--- src/rtl/conv_addr_gen.sv ---
// rtl/conv_addr_gen.sv - convolution address/strobe generator, one kernel tap per cycle
module conv_addr_gen #(
  parameter int ADDR_W  = 10,
  parameter int N_W     = 5,
  parameter int MAC_LAT = 2
) (
  input  logic              clk,
  input  logic              rst,
  input  logic              start,
  input  logic [N_W-1:0]    cfg_n,
  input  logic [2:0]        cfg_k,
  input  logic [1:0]        cfg_s,
  input  logic              stall,
  output logic [ADDR_W-1:0] in_addr,
  output logic [5:0]        k_addr,
  output logic              addr_valid,
  output logic              acc_clr,
  output logic              acc_last,
  output logic [ADDR_W-1:0] out_addr,
  output logic              out_valid,
  output logic              busy,
  output logic              done,
  output logic              cfg_err
);

  localparam int CW = (MAC_LAT > 1) ? $clog2(MAC_LAT) : 1;

  typedef enum logic [1:0] {IDLE, RUN, DRAIN, DONE} state_t;
  state_t state_q, state_d;

  logic [N_W-1:0]    n_q, o_q;
  logic [2:0]        k_q;
  logic [1:0]        s_q;
  logic [2:0]        kc_q, kr_q;
  logic [N_W-1:0]    oc_q, or_q;
  logic              fin_q;
  logic [CW-1:0]     drn_q;
  logic [ADDR_W-1:0] pix_q;
  logic [MAC_LAT-1:0] dl_v;
  logic [ADDR_W-1:0] dl_a [MAC_LAT];

  logic              accept, cfg_ok, issue, tap_last;
  logic [N_W-1:0]    cfg_o, diff;
  logic [N_W-1:0]    en, eo, eoc, eor, noc, nor_;
  logic [2:0]        ek, ekc, ekr, nkc, nkr;
  logic [1:0]        es;
  logic [ADDR_W-1:0] row, col, in_addr_d, pix_d;
  logic [5:0]        k_addr_d;

  assign accept = (state_q == IDLE) && start;
  assign cfg_ok = (cfg_k != 3'd0) && (cfg_s != 2'd0) &&
                  ({{N_W{1'b0}}, cfg_k} <= {3'b000, cfg_n});

  always_comb begin
    diff = cfg_n - N_W'(cfg_k);
    case (cfg_s)
      2'd1:    cfg_o = diff;
      2'd2:    cfg_o = diff >> 1;
      default: cfg_o = diff / N_W'(3);
    endcase
    cfg_o = cfg_o + N_W'(1);
  end

  // At the accepting edge the first tap is issued straight from the incoming config.
  assign en  = accept ? cfg_n  : n_q;
  assign ek  = accept ? cfg_k  : k_q;
  assign es  = accept ? cfg_s  : s_q;
  assign eo  = accept ? cfg_o  : o_q;
  assign ekc = accept ? 3'd0 : kc_q;
  assign ekr = accept ? 3'd0 : kr_q;
  assign eoc = accept ? '0 : oc_q;
  assign eor = accept ? '0 : or_q;

  assign issue = !stall && ((accept && cfg_ok) || (state_q == RUN && !fin_q));
  assign tap_last = (ekc == ek - 3'd1) && (ekr == ek - 3'd1) &&
                    (eoc == eo - N_W'(1)) && (eor == eo - N_W'(1));

  always_comb begin
    nkc  = ekc + 3'd1;
    nkr  = ekr;
    noc  = eoc;
    nor_ = eor;
    if (ekc == ek - 3'd1) begin
      nkc = 3'd0;
      nkr = ekr + 3'd1;
      if (ekr == ek - 3'd1) begin
        nkr = 3'd0;
        noc = eoc + N_W'(1);
        if (eoc == eo - N_W'(1)) begin
          noc  = '0;
          nor_ = eor + N_W'(1);
        end
      end
    end
  end

  assign row       = ADDR_W'(eor) * ADDR_W'(es) + ADDR_W'(ekr);
  assign col       = ADDR_W'(eoc) * ADDR_W'(es) + ADDR_W'(ekc);
  assign in_addr_d = row * ADDR_W'(en) + col;
  assign k_addr_d  = 6'(ekr) * 6'(ek) + 6'(ekc);
  assign pix_d     = ADDR_W'(eor) * ADDR_W'(eo) + ADDR_W'(eoc);

  always_comb begin
    state_d = state_q;
    case (state_q)
      IDLE:    if (start) state_d = cfg_ok ? RUN : DONE;
      RUN:     if (fin_q) state_d = DRAIN;
      DRAIN:   if (drn_q == CW'(MAC_LAT - 1)) state_d = DONE;
      default: state_d = IDLE;
    endcase
  end

  always_ff @(posedge clk or negedge rst) begin
    if (!rst) begin
      state_q    <= IDLE;
      n_q        <= '0;
      o_q        <= '0;
      k_q        <= '0;
      s_q        <= '0;
      kc_q       <= '0;
      kr_q       <= '0;
      oc_q       <= '0;
      or_q       <= '0;
      fin_q      <= 1'b0;
      drn_q      <= '0;
      pix_q      <= '0;
      in_addr    <= '0;
      k_addr     <= '0;
      addr_valid <= 1'b0;
      acc_clr    <= 1'b0;
      acc_last   <= 1'b0;
      cfg_err    <= 1'b0;
    end else begin
      state_q <= state_d;
      drn_q   <= (state_q == DRAIN) ? drn_q + CW'(1) : '0;
      if (accept) cfg_err <= !cfg_ok;
      if (accept && cfg_ok) begin
        n_q <= cfg_n;
        k_q <= cfg_k;
        s_q <= cfg_s;
        o_q <= cfg_o;
      end
      if (accept || issue) fin_q <= issue && tap_last;
      if (issue) begin
        kc_q <= nkc;
        kr_q <= nkr;
        oc_q <= noc;
        or_q <= nor_;
      end else if (accept) begin
        kc_q <= '0;
        kr_q <= '0;
        oc_q <= '0;
        or_q <= '0;
      end
      addr_valid <= issue;
      acc_clr    <= issue && (ekr == 3'd0) && (ekc == 3'd0);
      acc_last   <= issue && (ekr == ek - 3'd1) && (ekc == ek - 3'd1);
      if (issue) begin
        in_addr <= in_addr_d;
        k_addr  <= k_addr_d;
        pix_q   <= pix_d;
      end
    end
  end

  // Free-running delay line: models accumulator latency regardless of stall.
  always_ff @(posedge clk or negedge rst) begin
    if (!rst) begin
      dl_v <= '0;
      for (int i = 0; i < MAC_LAT; i++) dl_a[i] <= '0;
    end else begin
      dl_v[0] <= acc_last && addr_valid;
      dl_a[0] <= pix_q;
      for (int i = 1; i < MAC_LAT; i++) begin
        dl_v[i] <= dl_v[i-1];
        dl_a[i] <= dl_a[i-1];
      end
    end
  end

  assign out_valid = dl_v[MAC_LAT-1];
  assign out_addr  = dl_a[MAC_LAT-1];
  assign busy      = (state_q == RUN) || (state_q == DRAIN);
  assign done      = (state_q == DONE);

endmodule
--- config.mk ---
export PLATFORM = ihp-sg13g2
export DESIGN_NAME = conv_addr_gen
export DESIGN_NICKNAME = d
export VERILOG_FILES = /design/src/rtl/conv_addr_gen.sv
export SDC_FILE = /design/constraint.sdc
export NUM_CORES = 1
export LEC_CHECK = 0
export ABC_AREA = 1
export BUFFER_PORTS_ARGS = -buffer_cell sg13g2_buf_2
export CORE_UTILIZATION = 60
export CTS_BUF_LIST = sg13g2_buf_4 sg13g2_buf_8 sg13g2_buf_16
export DETAILED_ROUTE_END_ITERATION = 6
export GPL_TIMING_DRIVEN = 0
export PLACE_DENSITY = 0.81
export SYNTH_ARGS = -nofsm -noshare
export SYNTH_HDL_FRONTEND = slang
export SYNTH_SLANG_ARGS = --single-unit
--- constraint.sdc ---
create_clock -name clk -period 3.8 [get_ports clk]
set_clock_uncertainty 0.15 [all_clocks]
set_input_delay 0.38 -clock clk [delete_from_list [all_inputs] [get_ports clk]]
set_output_delay 0.38 -clock clk [all_outputs]
set_load 0.03 [all_outputs]
After elaboration in Yosys (flattened, before gate mapping)
Cells that the tools add are included.
{"block": "op_classes", "addsub": 14, "mul": 5, "n_div": 1, "magnitude_cmp": 1, "n_eq_ne": 12, "n_mux": 28, "reduce_logical": 27}
{"cell": "$mux 5", "count": 12}
{"cell": "$mux 3", "count": 8}
{"cell": "$add 7x3->8", "count": 2}
{"cell": "$add 5x1->5 const B", "count": 3}
{"cell": "$logic_and 1x1->1", "count": 15}
{"cell": "$mul 5x2->7", "count": 2}
{"cell": "$add 10x5->10", "count": 1}
{"cell": "$add 10x8->10", "count": 1}
{"cell": "$eq 5x5->1", "count": 2}
{"cell": "$mul 5x5->10", "count": 1}
{"cell": "$mul 8x5->10", "count": 1}
{"cell": "$mux 2", "count": 5}
{"cell": "$pmux 5 s2", "count": 1}
{"cell": "$add 3x1->3 const B", "count": 2}
{"cell": "$add 6x3->6", "count": 1}
{"cell": "$eq 2x2->1 const B", "count": 3}
{"cell": "$eq 3x3->1", "count": 2}
{"cell": "$logic_not 3->1", "count": 2}
{"cell": "$mul 3x3->6", "count": 1}
{"cell": "$ne 2x2->1 const B", "count": 3}
{"cell": "$pmux 2 s3", "count": 1}
{"cell": "$div 5x2->5 const B", "count": 1}
{"cell": "$le 3x5->1", "count": 1}
{"cell": "$sub 5x1->5 const B", "count": 1}
{"cell": "11 further kinds", "count": 16}
{"block": "word_totals", "register_bits": 87, "output_inout_bits": 33}

Logic depth before layout (Yosys ltp)
Gate-level depths: netlist (run 1).
{"block": "depth", "word_depth": 11, "mapped_depth": 43, "ltp_nobuf": 40}

Least setup slack after synthesis (run 1)
Ideal clock, no wire load.
{"block": "synth_timing", "path_type": "in2reg", "startpoint": "input cfg_n[0]", "endpoint": "register or_q[3]", "setup_ps": 123, "arrival_ps": 2755, "path_slack_ps": 772, "cell_stages": 26, "path_cell_list": "nand2b_1 > a21oi_1 > nor2b_1 > nor2b_1 > and2_1 > or2_1 > inv_1 > nand2_1 > nor2_1 > o21ai_1 > nand2b_1 > nand2b_1 > nand2_1 > nand3_1 > xnor2_1 > a21oi_1 > nor2_1 > nor2b_1 > xor2_1 > xnor2_1 > nor3_1 > nand3_1 > buf_1 > nor3_2 > nand2_1 > xnor2_1"}
{"block": "synth_via", "elab_chain_len": 11}
{"item": "start: declaration", "line": "10", "rtl": "input logic [N_W-1:0] cfg_n,"}
{"item": "$sub 5x3->5", "line": "55", "rtl": "diff = cfg_n - N_W'(cfg_k);"}
{"item": "$div 5x2->5", "line": "59", "rtl": "default: cfg_o = diff / N_W'(3);"}
{"item": "$pmux 5 s2", "line": "56", "rtl": "case (cfg_s)"}
{"item": "$add 5x1->5", "line": "61", "rtl": "cfg_o = cfg_o + N_W'(1);"}
{"item": "$mux 5", "line": "68", "rtl": "assign eo = accept ? cfg_o : o_q;"}
{"item": "$sub 5x1->5", "line": "89", "rtl": "if (eoc == eo - N_W'(1)) begin"}
{"item": "$eq 5x5->1", "line": "89"}
{"item": "$mux 5", "line": "89"}
{"item": "$mux 5", "line": "86", "rtl": "if (ekr == ek - 3'd1) begin"}
{"item": "$mux 5", "line": "83", "rtl": "if (ekc == ek - 3'd1) begin"}
{"item": "$mux 5 *", "line": "144", "rtl": "if (issue) begin"}
{"item": "end signal: assignment", "line": "148", "rtl": "or_q <= nor_;"}
{"item": "end: declaration", "line": "35", "rtl": "logic [N_W-1:0] oc_q, or_q;"}
Mark *: on every way between the ends. The rest lies on a longest branch, timed or not.
A chain may end at the register's enable or synchronous reset.

Final worst setup path (run 1)
{"block": "layout_timing", "startpoint": "register state_q[0]", "endpoint": "register in_addr[9]"}
{"block": "layout_via", "elab_chain_len": 7}
{"item": "start: declaration", "line": "29", "rtl": "state_t state_q, state_d;"}
{"item": "start signal: assignment", "line": "134", "rtl": "state_q <= state_d;"}
{"item": "$logic_not 2->1", "line": "50", "rtl": "assign accept = (state_q == IDLE) && start;"}
{"item": "$logic_and 1x1->1", "line": "50"}
{"item": "$mux 5 or $mux 2 (tied branches)"}
{"item": "$mul 5x2->7", "line": "97", "rtl": "assign row = ADDR_W'(eor) * ADDR_W'(es) + ADDR_W'(ekr);"}
{"item": "$add 7x3->8", "line": "97"}
{"item": "$mul 8x5->10", "line": "99", "rtl": "assign in_addr_d = row * ADDR_W'(en) + col;"}
{"item": "$add 10x8->10", "line": "99"}
{"item": "end signal: assignment", "line": "159", "rtl": "in_addr <= in_addr_d;"}
{"item": "end: declaration", "line": "14", "rtl": "output logic [ADDR_W-1:0] in_addr,"}
Several ways; a longest one is shown, not always the timed one.

==> results by stage, run 1 <==
Routing:
- After detailed routing, the total wire length is 25.5 mm.
- The count of vias placed by the detailed router is ~7000.
- Dividing the detail-routed via count by the number of cells gives 5.76.
- The detailed router finished its first iteration with between 300 and 400 violations.
- The number of DRC violations after detailed routing is 0.
- The number of detailed-route iterations in the first pass is 5.
- The detail route stage leaves a number of antenna-violating nets equal to 0.
- After detailed routing, the average wire length per cell comes to approximately 21 microns.

Clocking:
- In this run the deepest clock path goes through 2 buffers.
- The tree is rooted in a sg13g2_buf_8.
- The H-tree was split into 4 levels.
- The clock transition time at the flip-flop clock pins of the worst setup and hold paths is roughly 0.03 ns.
- TritonCTS created 17 clock buffers.
- The worst-skew pair later-pin latency is 0.30 ns.
- The clock net in this run drives a total of 87 sinks.
- The CTS tree is built.

Logic synthesis:
- The most instantiated library cell after synthesis is sg13g2_nand2_1.
- For this run, the number of Yosys warnings is 1.
- Summed over all instances, the cell type with the most area after synthesis is sg13g2_dfrbpq_1.
- The count of distinct cell types in the synthesized netlist is 33.
- The share of the Yosys chip area taken by registers is 0.320.
- The synthesized design contains 87 register bits.
- The synthesized netlist occupies a cell area of 13300 sq um.
- Yosys attributes the largest share of cell area to sg13g2_dfrbpq_1 (32%), sg13g2_nand2_1 (10%), sg13g2_xnor2_1 (9.6%), sg13g2_nand3_1 (7.5%), sg13g2_nor2_1 (7.1%).
- The per-instance average area after synthesis is 12.1 sq um.
- The count of mapped cells out of synthesis is 1103.
- The most used flip-flop cell after synthesis is sg13g2_dfrbpq_1.
- The share of synthesized area in the top cell type comes to 0.320.
- Counting every net in the synthesized netlist gives 1117.
- The commonest cells after synthesis are sg13g2_nand2_1 (184), sg13g2_inv_1 (146), sg13g2_nor2_1 (130).

Placement:
- The congestion estimate from routability-driven global placement came to 0.484.
- The detailed placement HPWL is about 20 mm.
- The worst slack after detailed placement is -0.162 ns.
- The number of buffers inserted by port buffering is 46.

Power:
- The power per cell area is around 310 nW/um^2.
- The share of total power in the clock network is 0.200.
- In this run the power spent charging and discharging nets is between 1.5 and 2 mW.
- The design internal power is 3.00 mW.
- For this design the static power due to leakage is around 520 nW.
- Across the VDD grid, the largest voltage drop is approximately 11 mV.
- Of the total power, combinational logic draws 0.482.
- The share of total power dissipated in sequential elements is 0.318.
- The overall power of the completed layout is ~4.7 mW.
- The fraction of power spent switching nets is 0.355.

Setup path:
- The critical path data arrival time is 3.62 ns.
- The start-to-end type of the worst setup path is reg -> reg.
- The most frequent cell on the critical path is sg13g2_nand2_2.
- Of all nets on the critical path, the largest fanout is 8.
- The required time at the endpoint of the critical path is 3.83 ns.
- Among all stages on the critical path, the largest delay is contributed by sg13g2_dfrbpq_1.
- The largest incremental delay on the critical path is 0.19 ns.
- The type of destination of the critical path is a flop.
- The worst setup path is launched from a flop.

Timing:
- Of the available clock period, the critical path in the final layout requires 0.944.
- The setup-violating endpoint count in the final report is 0.
- Setup slack on the critical path of the routed design comes to approximately 0.21 ns.
- Measured against its own limit, the worst slew margin works out to 0.848.
- The number of max-fanout violations in the final report is 1.
- The slew of the pin with the lowest slew margin is 0.381 ns.
- The final hold slack is 0.0376 ns.
- The number of hold-slack violations in the final timing report is 0.
- Based on the critical path, the design can be clocked at up to 279 MHz.
- The worst path in the final design needs a cycle of between 3 and 4 ns, including I/O delays and setup.
- The final-report max-slew violation count came to 0.

Die:
- The floorplan row count is 39.
- The placeable core area is between 20000 and 25000 sq um.
- Measured along the x axis, the die boundary spans 184 microns.
- For this configuration, the core starts out at a cell density of 0.609.
- The number of tap instances is 0.
- The number of placed I/O pins is 47.
- The total die area is 33800 sq um.
- The die is 184 microns tall.

Hold path:
- The class of the worst hold path is reg -> reg.

Final layout:
- Fill cells in the final layout number 1130.
- The post-synthesis to final-layout area growth is 12.2%.
- The sequential cell area is 4260 sq um.
- The number of inserted diodes is 0.
- The multi-input gate area in the final layout is 7910 sq um.
- The number of nets in the layout is 1225.
- The share of cells above drive strength 1 is 0.126.

Flow run:
- The number of violations of the max-capacitance limit is 0.

GRT:
- The first global-routing pass estimated 40.8 mm of wire.
- The via count of the first global-routing pass was just under 7000.
- For this run the aggregate overflow at the end of global routing stands at 0.
- The maximum number of pins on one net before global-route repair is 17.
- The initial antenna violation count is 0.
- In the global route stage, overall resource usage came out at 0.102.

Outcome:
- The checks that failed: fanout limit.
- The run finished, with violations left.
## through the flow
stage	cells	area (sq um)	util	setup TNS [ns]
2_1_floorplan	1103	13300	-	0
3_3_place_gp	1149	13700	0.628	0
3_5_place_dp	1180	14000	0.638	-0.275
4_1_cts	1206	14800	0.675	0
5_1_grt	1218	14900	0.683	-0.0700
6_report	1218	14900	0.683	0
## power by group through the flow
stage               Sequential [mW]  Clock [mW]  Combinational, mW
floorplan                      1.55           0               1.71
global placement               1.49           0               2.07
detailed placement             1.49           0               2.14
CTS                            1.48       0.946               2.16
global route                   1.49       0.979               2.50
finish                         1.48       0.930               2.24
## cell usage in the layout, fill, tap and decap left out, types with 4 or more instances in the layout
master / count
sg13g2_nor2_2: 10
sg13g2_buf_16: 16
sg13g2_a21oi_1: 75
sg13g2_nor2_1: 124
sg13g2_nand2_1: 182
sg13g2_nor3_1: 12
sg13g2_a21oi_2: 5
sg13g2_nand3_1: 110
sg13g2_nand4_1: 5
sg13g2_nand3b_1: 4
sg13g2_a22oi_1: 11
sg13g2_a21o_1: 10
sg13g2_nand2_2: 42
sg13g2_and2_1: 12
sg13g2_buf_2: 51
sg13g2_xor2_1: 37
sg13g2_buf_1: 60
sg13g2_inv_1: 150
sg13g2_o21ai_1: 47
sg13g2_buf_4: 9
sg13g2_nand2b_1: 16
sg13g2_buf_8: 5
sg13g2_nor2b_1: 26
sg13g2_dfrbpq_1: 87
sg13g2_xnor2_1: 88
sg13g2_inv_2: 9
## routing by layer
layer	GRT usage	vias up	wire length, microns
Metal3	0.168	208	11400
Metal4	0.00226	2	1200
Metal1	-	3773	-
Metal2	0.246	3029	12900
Metal5	0	-	10
## registers in the layout, indices dropped and copies added, names as in the netlist
name,cells
dl_a,10
cfg_err,1
kr_q,3
acc_clr,1
n_q,5
in_addr,10
dl_v,2
out_addr,10
oc_q,5
addr_valid,1
kc_q,3
acc_last,1
s_q,2
fin_q,1
k_q,3
o_q,5
or_q,5
state_q,2
drn_q,1
pix_q,10
k_addr,6
## worst max-delay path, delay by kind of cell (launching register included)
kind / cells / cell delay [ns]
simple gates: 31 / 2.47
xor+xnor: 1 / 0.15
buf+inv: 4 / 0.38
flops: 1 / 0.19
compound gates: 1 / 0.16
## final timing paths
path,end,slack [ns],cells after the start,from
worst max-delay path,in_addr[9],0.21,37,state_q[0]
worst min-delay path,out_addr[2],0.04,0,dl_a[12]
worst max register to register,in_addr[9],0.21,37,state_q[0]
worst min register to register,out_addr[2],0.04,0,dl_a[12]
max in group asynchronous,pix_q[0],2.23,6,rst
min in group asynchronous,kr_q[0],0.30,2,rst
## layout make-up
cell class / count / area share
plain buffers: 35 / 0.0247
clock buffers: 17 / 0.0502
repair buffers: 89 / 0.0505
inverters: 151 / 0.0565
flip-flops and latches: 87 / 0.285
clock inverters: 9 / 0.00328
multi-input cells: 830 / 0.530
## kinds of logic (layout without fill, tap and decap cells)
group / count (synthesis) / in the layout / synth area share
AND/OR/NAND/NOR: 554 / 554 / 0.344
XOR/XNOR: 125 / 125 / 0.136
AO/OA/AOI/OAI: 151 / 151 / 0.109
flip-flops: 87 / 87 / 0.320
buffers and inverters: 186 / 301 / 0.0900
## timing repair
item	4_1_cts	5_1_grt
pin swaps	0	8
setup buffers	0	12
gates resized for setup	1	24
endpoints found under the hold margin	0	0
hold buffers	0	0
gates cloned	0	0
endpoints found under the setup margin	1	12
Note: power is estimated with default switching activity, not from simulation.
==> run 2, diff against run 1 <==
Clock period 3.8 ns to 3.65 ns, I/O delays scaled along.
==> run 2 against run 1 <==
Net effect: the run still ends with fanout limit unresolved; sequential power up 4%; fmax grew 4.0%; clock-buffer cell count unchanged; combinational power up 6%; hold slack worse by 0.00068 ns; clock power grew 4.3%; register-to-register slack hardly changed; largest cell class unchanged; highest routed layer unchanged.
==> results by stage, run 2 (synthesis gave the netlist of run 1 again) <==
Timing:
- The slew of the pin with the lowest slew margin was 0.375 ns (-0.00536 ns).
- The setup-violating endpoint count in the final report was 0 (unchanged).
- The worst max-slew margin expressed relative to the limit came to 0.850 (+0.00214).
- The maximum clock frequency came to 290 MHz (+4.0%).
- The fraction of the cycle the final worst path needs is 0.946 (+0.00114).
- The number of max-fanout violations in the final report was 1 (unchanged).
- The final hold slack is 0.0369 ns (-0.000683 ns).
- The clock period minus final worst setup slack was 3.45 ns (-0.137 ns).
- Setup repair after global routing could not meet its margin everywhere.
- The number of hold-slack violations in the final timing report was 0 (unchanged).
- The final-report max-slew violation count came to 0 (unchanged).

Final layout:
- The number of inserted diodes is 0 (unchanged).
- The multi-input gate area in the final layout is 7960 sq um (+0.64%).
- The cell area after layout is 15100 sq um (+1.2%).
- Relative to the synthesized area, the layout overhead comes to 13.5%.
- The number of nets in the layout is 1239 (+1.1%).
- The sequential cell area came to 4260 sq um (unchanged).
- The number of inserted filler cells in the final layout is 1117 (-1.2%).
- Leaving out fill and tap cells, the most frequent cells in the layout are sg13g2_nand2_1 (174), sg13g2_inv_1 (149), sg13g2_nor2_1 (121).
- The most common library cell in the layout ignoring fill and taps is sg13g2_nand2_1.
- The share of cells above drive strength 1 is 0.139 (+0.0124).

Outcome:
- The checks that failed: fanout limit.
- The run finished, with violations left.

Routing:
- The total routed wire length on the Metal2 layer was 13.0 mm (+0.41%).
- The residual antenna-violating net count after detailed routing is 0 (unchanged).
- The routed via count divided by cell count came to 5.78 (+0.43%).
- The number of detailed-route iterations in the first pass is 5 (unchanged).
- The length of routed Metal4 wiring came to 1.17 mm (-2.3%).
- The Metal3 wire length is 11.5 mm (+0.85%).
- The count of vias placed by the detailed router was 7123 (+1.6%).
- The total routed wirelength is 25.7 mm (+0.53%).
- The routed length per placed instance is 20.8 microns (-0.61%).
- The number of DRC violations after detailed routing is 0 (unchanged).
- The violation count after the first detailed-route iteration came to 355 (+1.4%).

Setup path:
- The internal reg-to-reg setup slack is 0.20 ns (about the same).
- The worst reg2reg path depth was 37 (unchanged).
- The critical path data arrival time is 3.48 ns (-0.14 ns).
- The start-to-end type of the worst setup path is reg -> reg.
- The start of the worst register-to-register path is state_q[0].
- The largest incremental delay on the critical path is 0.19 ns (about the same).
- The worst-path cell with the longest stage delay is sg13g2_dfrbpq_1.
- The maximum fanout encountered on the critical timing path is 8 (unchanged).
- The sort of element at the start of the critical path is a flop.
- The required time at the endpoint of the critical path is 3.68 ns (-0.15 ns).
- By instance count, the cell type seen most on the critical path is sg13g2_nand2_2.
- The type of destination of the critical path is a flop.
- The worst register-to-register path ends at in_addr[9].

Die:
- The floorplan row count was 39 (unchanged).
- The placeable core area is 21900 sq um (unchanged).
- The total die area is 33800 sq um (unchanged).
- The effective utilization at floorplan is 0.609 (unchanged).
- The x dimension of the die was 184 microns (unchanged).
- The number of tap instances is 0 (unchanged).
- The number of placed I/O pins was 47 (unchanged).
- The die height came to 184 microns (unchanged).

Clocking:
- The number of levels in the clock H-tree is 4 (unchanged).
- The worst-skew pair later-pin latency is 0.30 ns (about the same).
- Clock tree synthesis selected as its root buffer the cell sg13g2_buf_8.
- The clock sink count is 87 (unchanged).
- The number of buffers created by CTS is 17 (unchanged).
- The clock transition time at the flip-flop clock pins of the worst setup and hold paths is 0.03 ns (about the same).
- The number of hold-repair buffers added at the cts stage was 0 (unchanged).
- The largest buffer count on any clock path was 2 (unchanged).
- The CTS tree is built.

Hold path:
- The worst hold path begins at dl_a[12].
- The class of the worst hold path is reg -> reg.
- The number of stages on the worst hold path is 0 (unchanged).
- The path with the worst hold slack has its endpoint at out_addr[2].

GRT:
- The overall track demand over capacity in global routing is 0.102 (+0.000262).
- The global-route wire length before repair is 40.9 mm (+0.21%).
- The remaining global-route overflow is 0 (unchanged).
- The via count of the first global-routing pass is 6954 (unchanged).
- The initial antenna violation count is 0 (unchanged).
- The maximum number of pins on one net before global-route repair is 17 (unchanged).

Placement:
- The number of buffers inserted by port buffering is 46 (unchanged).
- The final RePlAce weighted congestion was 0.484 (unchanged).
- The detailed placement HPWL is 20.2 mm (unchanged).
- The cell area after placement is 14000 sq um (unchanged).

Power:
- The power per cell area was 323 nW/um^2 (+3.7%).
- The maximum resistive drop on vdd is 12.0 mV (+4.8%).
- The standby leakage power is 512 nW (-1.4%).
- The overall power of the completed layout was 4.89 mW (+5.0%).

Flow run:
- The number of violations of the max-capacitance limit came to 0 (unchanged).
## run 2: cell types whose count changed in the layout (fill, tap and decap cells not counted)
cell,delta
sg13g2_nand2_2,+8
sg13g2_nand2_1,-8
sg13g2_buf_1,+11
sg13g2_a21oi_1,-2
sg13g2_nor2_2,+3
sg13g2_inv_1,-1
sg13g2_a21oi_2,+2
sg13g2_buf_2,+2
sg13g2_inv_2,+1
sg13g2_buf_8,+1
sg13g2_nor2_1,-3
## run 2: layout make-up
cell class / instances / area share
plain buffers: 35 / 0.0245
flip-flops and latches: 87 / 0.282
multi-input cells: 830 / 0.527
inverters: 151 / 0.0560
clock buffers: 17 / 0.0496
repair buffers: 103 / 0.0579
clock inverters: 9 / 0.00324
## run 2: repair_timing
item / in CTS / in global routing
gates resized for setup: 5 / 39
pin swaps: 1 / 22
setup buffers: 2 / 24
setup endpoints to repair: 4 / 12
## run 2: worst max path at each step
stage,start,endpoint,slack [ns]
after floorplan,cfg_n[0],or_q[3],0.64
after global placement,cfg_k[1],or_q[3],0.19
after detailed placement,start,in_addr[9],-0.30
after CTS,state_q[0],in_addr[9],0.004
after global routing,state_q[0],in_addr[9],-0.07
final,state_q[0],in_addr[9],0.20
## run 2: per-layer routing
| metal | track usage | vias up | part of all wire |
|---|---|---|---|
| Metal2 | 0.248 | 3114 | 0.50 |
| Metal5 | 0 | - | 0.00094 |
| Metal3 | 0.168 | 202 | 0.45 |
| Metal4 | 0.00226 | 5 | 0.046 |
| Metal1 | - | 3802 | - |
## run 2: critical path, delay by kind of cell, from the launching register on
family / cells / cell delay (ns)
AOI/OAI and AO/OA: 2 / 0.25
and+or+nand+nor: 23 / 1.60
xor gates and xnor gates: 1 / 0.17
buffers and inverters: 11 / 0.98
DFF: 1 / 0.19
## run 2: report_power, final
group	internal, mW	switching [mW]
sequential	1.50	0.0444
combinational	0.975	1.40
clock	0.663	0.307
## run 2: stage by stage
step | worst slack, ns | util | std cells | setup TNS (ns)
after floorplan | 0.637 | - | 1103 | 0
after global placement | 0.194 | 0.628 | 1149 | 0
after detailed placement | -0.297 | 0.638 | 1180 | -0.722
after CTS | 0.00389 | 0.676 | 1208 | 0
after global routing | -0.0742 | 0.691 | 1232 | -0.101
final | 0.199 | 0.691 | 1232 | 0
==> run 3, diff against run 2 <==
Settings changed: CORE_UTILIZATION 60 to 55, PLACE_DENSITY 0.81 to 0.75.
==> run 3 against run 2 <==
Net effect: the run still ends with fanout limit unresolved; sequential power hardly changed; via count shrank 0.69%; sequential cell count is the same; core utilization down 3.9 points; sequential share of layout area fell by 0.31 points; clock-buffer cell count is the same; clock power hardly changed; worst setup slack better by 0.032 ns; highest routed layer is now Metal4.
==> results by stage, run 3 (synthesis gave the netlist of run 1 again) <==
Outcome:
- The flow ran to the end, but the final reports show violations.
- The final reports fail on fanout limit.

Final layout:
- The number of nets in the layout is 1251 (+0.97%).
- The final cell count without fillers is 1244 (+0.97%).
- The share of cells above drive strength 1 is 0.150 (+0.0115).
- The most common library cell in the layout ignoring fill and taps is sg13g2_nand2_1.
- Relative to the synthesized area, the layout overhead comes to 14.8%.
- Leaving out fill and tap cells, the most frequent cells in the layout are sg13g2_nand2_1 (168), sg13g2_inv_1 (146), sg13g2_nor2_1 (119).
- The cell area after layout is 15300 sq um (+1.1%).
- The number of inserted filler cells in the final layout is 1276 (+14%).
- The number of inserted diodes is 0 (unchanged).

Setup path:
- The required time at the endpoint of the critical path was 3.68 ns (about the same).
- The critical path data arrival time is 3.45 ns (-0.03 ns).
- The sort of element at the start of the critical path is a flop.
- The largest incremental delay on the critical path is 0.22 ns (+0.03 ns).
- The type of destination of the critical path is a flop.
- The cell that appears most often on the critical path is sg13g2_nand2_2.
- The slowest stage of the critical path is the sg13g2_xor2_1 cell.
- The critical path is of the reg -> reg type.
- The maximum fanout encountered on the critical timing path is 8 (unchanged).

Routing:
- The total routed wirelength is 25.7 mm (+0.16%).
- The count of vias placed by the detailed router is 7074 (-0.69%).
- The number of detailed-route iterations in the first pass is 5 (unchanged).
- The routed via count divided by cell count is 5.69 (-1.6%).
- The number of DRC violations after detailed routing is 0 (unchanged).
- The residual antenna-violating net count after detailed routing is 0 (unchanged).
- The routed length per placed instance is 20.7 microns (-0.81%).
- The violation count after the first detailed-route iteration is 350 (-1.4%).

Die:
- The number of placed I/O pins is 47 (unchanged).
- The total die area is 36300 sq um (+7.3%).
- The effective utilization at floorplan came to 0.568 (-0.0409).
- The placeable core area is 23400 sq um (+7.2%).
- The x dimension of the die is 191 microns (+3.6%).
- The die height is 191 microns (+3.6%).
- The number of tap instances is 0 (unchanged).
- The floorplan row count is 40 (+2.6%).

Hold path:
- The path class of the tightest hold or removal check is reg -> reg.

Clocking:
- The buffer type at the clock tree root is sg13g2_buf_8.
- The largest buffer count on any clock path is 2 (unchanged).
- The number of buffers created by CTS is 17 (unchanged).
- The number of levels in the clock H-tree was 4 (unchanged).
- TritonCTS built the clock tree.
- The worst-skew pair later-pin latency came to 0.30 ns (about the same).
- The number of hold-repair buffers added at the cts stage came to 0 (unchanged).
- The clock sink count is 87 (unchanged).
- The clock transition time at the flip-flop clock pins of the worst setup and hold paths is 0.03 ns (about the same).

Placement:
- The cell area after placement was 13900 sq um (about the same).
- The instance count after placement with tap cells included is 1179 (-0.085%).
- The detailed placement HPWL is 20.3 mm (+0.19%).
- The final RePlAce weighted congestion is 0.484 (about the same).
- The number of buffers inserted by port buffering was 46 (unchanged).
- The worst slack after detailed placement is -0.421 ns (-0.124 ns).

Power:
- The power per cell area is 330 nW/um^2 (+2.0%).
- The sequential group share of total power is 0.306 (-0.010).
- The fraction of power spent switching nets is 0.360 (+0.00216).
- The maximum resistive drop on vdd came to 13.1 mV (+9.9%).
- The combinational group share of total power is 0.501 (+0.015).
- The share of total power in the clock network is 0.193 (-0.006).
- The design internal power is 3.23 mW (+2.8%).
- The standby leakage power is 590 nW (+15%).
- The switching power summed over all nets is 1.81 mW (+3.8%).

Timing:
- The slew of the pin with the lowest slew margin is 0.378 ns (+0.00230 ns).
- The maximum clock frequency is 292 MHz (+0.94%).
- The post-route worst setup slack is 0.231 ns (+0.0323 ns).
- The clock period minus final worst setup slack is 3.42 ns (-0.0323 ns).
- The final-report max-slew violation count is 0 (unchanged).
- The setup-violating endpoint count in the final report was 0 (unchanged).
- The worst max-slew margin expressed relative to the limit was 0.849 (-0.000917).
- The number of hold-slack violations in the final timing report is 0 (unchanged).
- The fraction of the cycle the final worst path needs is 0.937 (-0.00885).
- The final-layout setup total negative slack is 0 ns (unchanged).
- The number of max-fanout violations in the final report is 1 (unchanged).
- The final hold slack is 0.0406 ns (+0.00367 ns).

GRT:
- The via count of the first global-routing pass is 6795 (-2.3%).
- The overall track demand over capacity in global routing is 0.0939 (-0.00861).
- The remaining global-route overflow was 0 (unchanged).
- The global-route wire length before repair is 40.2 mm (-1.6%).
- The maximum number of pins on one net before global-route repair is 17 (unchanged).
- The initial antenna violation count was 0 (unchanged).

Flow run:
- The number of violations of the max-capacitance limit is 0 (unchanged).
==> run 3: power groups by stage <==
stage / Clock, mW / Sequential (mW) / Combinational, mW
CTS: 0.987 / 1.54 / 2.25
finish: 0.973 / 1.54 / 2.52
global route: 1.03 / 1.55 / 2.81
global placement: 0 / 1.55 / 2.16
detailed placement: 0 / 1.55 / 2.24
floorplan: 0 / 1.62 / 1.78
==> run 3: what timing repair did <==
action	in CTS	in global routing
endpoints found under the setup margin	3	9
hold endpoints to repair	0	0
setup buffers	0	39
pin swaps	2	46
gates resized for setup	7	59
==> run 3: routing by layer <==
layer,up-vias,routed length [microns],track usage,share of wire
Metal1,3838,-,-,-
Metal5,-,0,0,0
Metal2,3118,13100,0.219,0.51
Metal3,118,12000,0.162,0.47
Metal4,0,630,0,0.025
==> run 3: metrics by stage <==
stage          utilization  total power [mW]
6_report             0.652              5.04
5_1_grt              0.652              5.38
4_1_cts              0.630              4.78
3_5_place_dp         0.595              3.79
3_3_place_gp         0.586              3.71
2_1_floorplan            -              3.40
==> run 3: layout make-up <==
type,count,area (sq um),area share
repair buffers,115,976,0.0639
multi-input cells,830,8000,0.524
flip-flops and latches,87,4260,0.279
clock inverters,9,49.0,0.00321
clock buffers,17,749,0.0491
plain buffers,35,376,0.0246
inverters,151,862,0.0564
==> run 3: critical path: cells and delay by family (launching register included) <==
family / cells / cell delay, ns
and+or+nand+nor: 19 / 1.29
DFF: 1 / 0.18
buffers and inverters: 13 / 1.06
xor gates and xnor gates: 2 / 0.38
AOI/OAI and AO/OA: 2 / 0.23
==> run 3: worst paths after layout <==
kind / startpoint / slack, ns / endpoint / cells after the start
worst max-delay path: state_q[0] / 0.23 / in_addr[9] / 36
worst min-delay path: pix_q[9] / 0.04 / dl_a[19] / 0
worst max register to register: state_q[0] / 0.23 / in_addr[9] / 36
worst min register to register: pix_q[9] / 0.04 / dl_a[19] / 0
max in group asynchronous: rst / 2.31 / kc_q[0] / 5
min in group asynchronous: rst / 0.32 / or_q[3] / 2
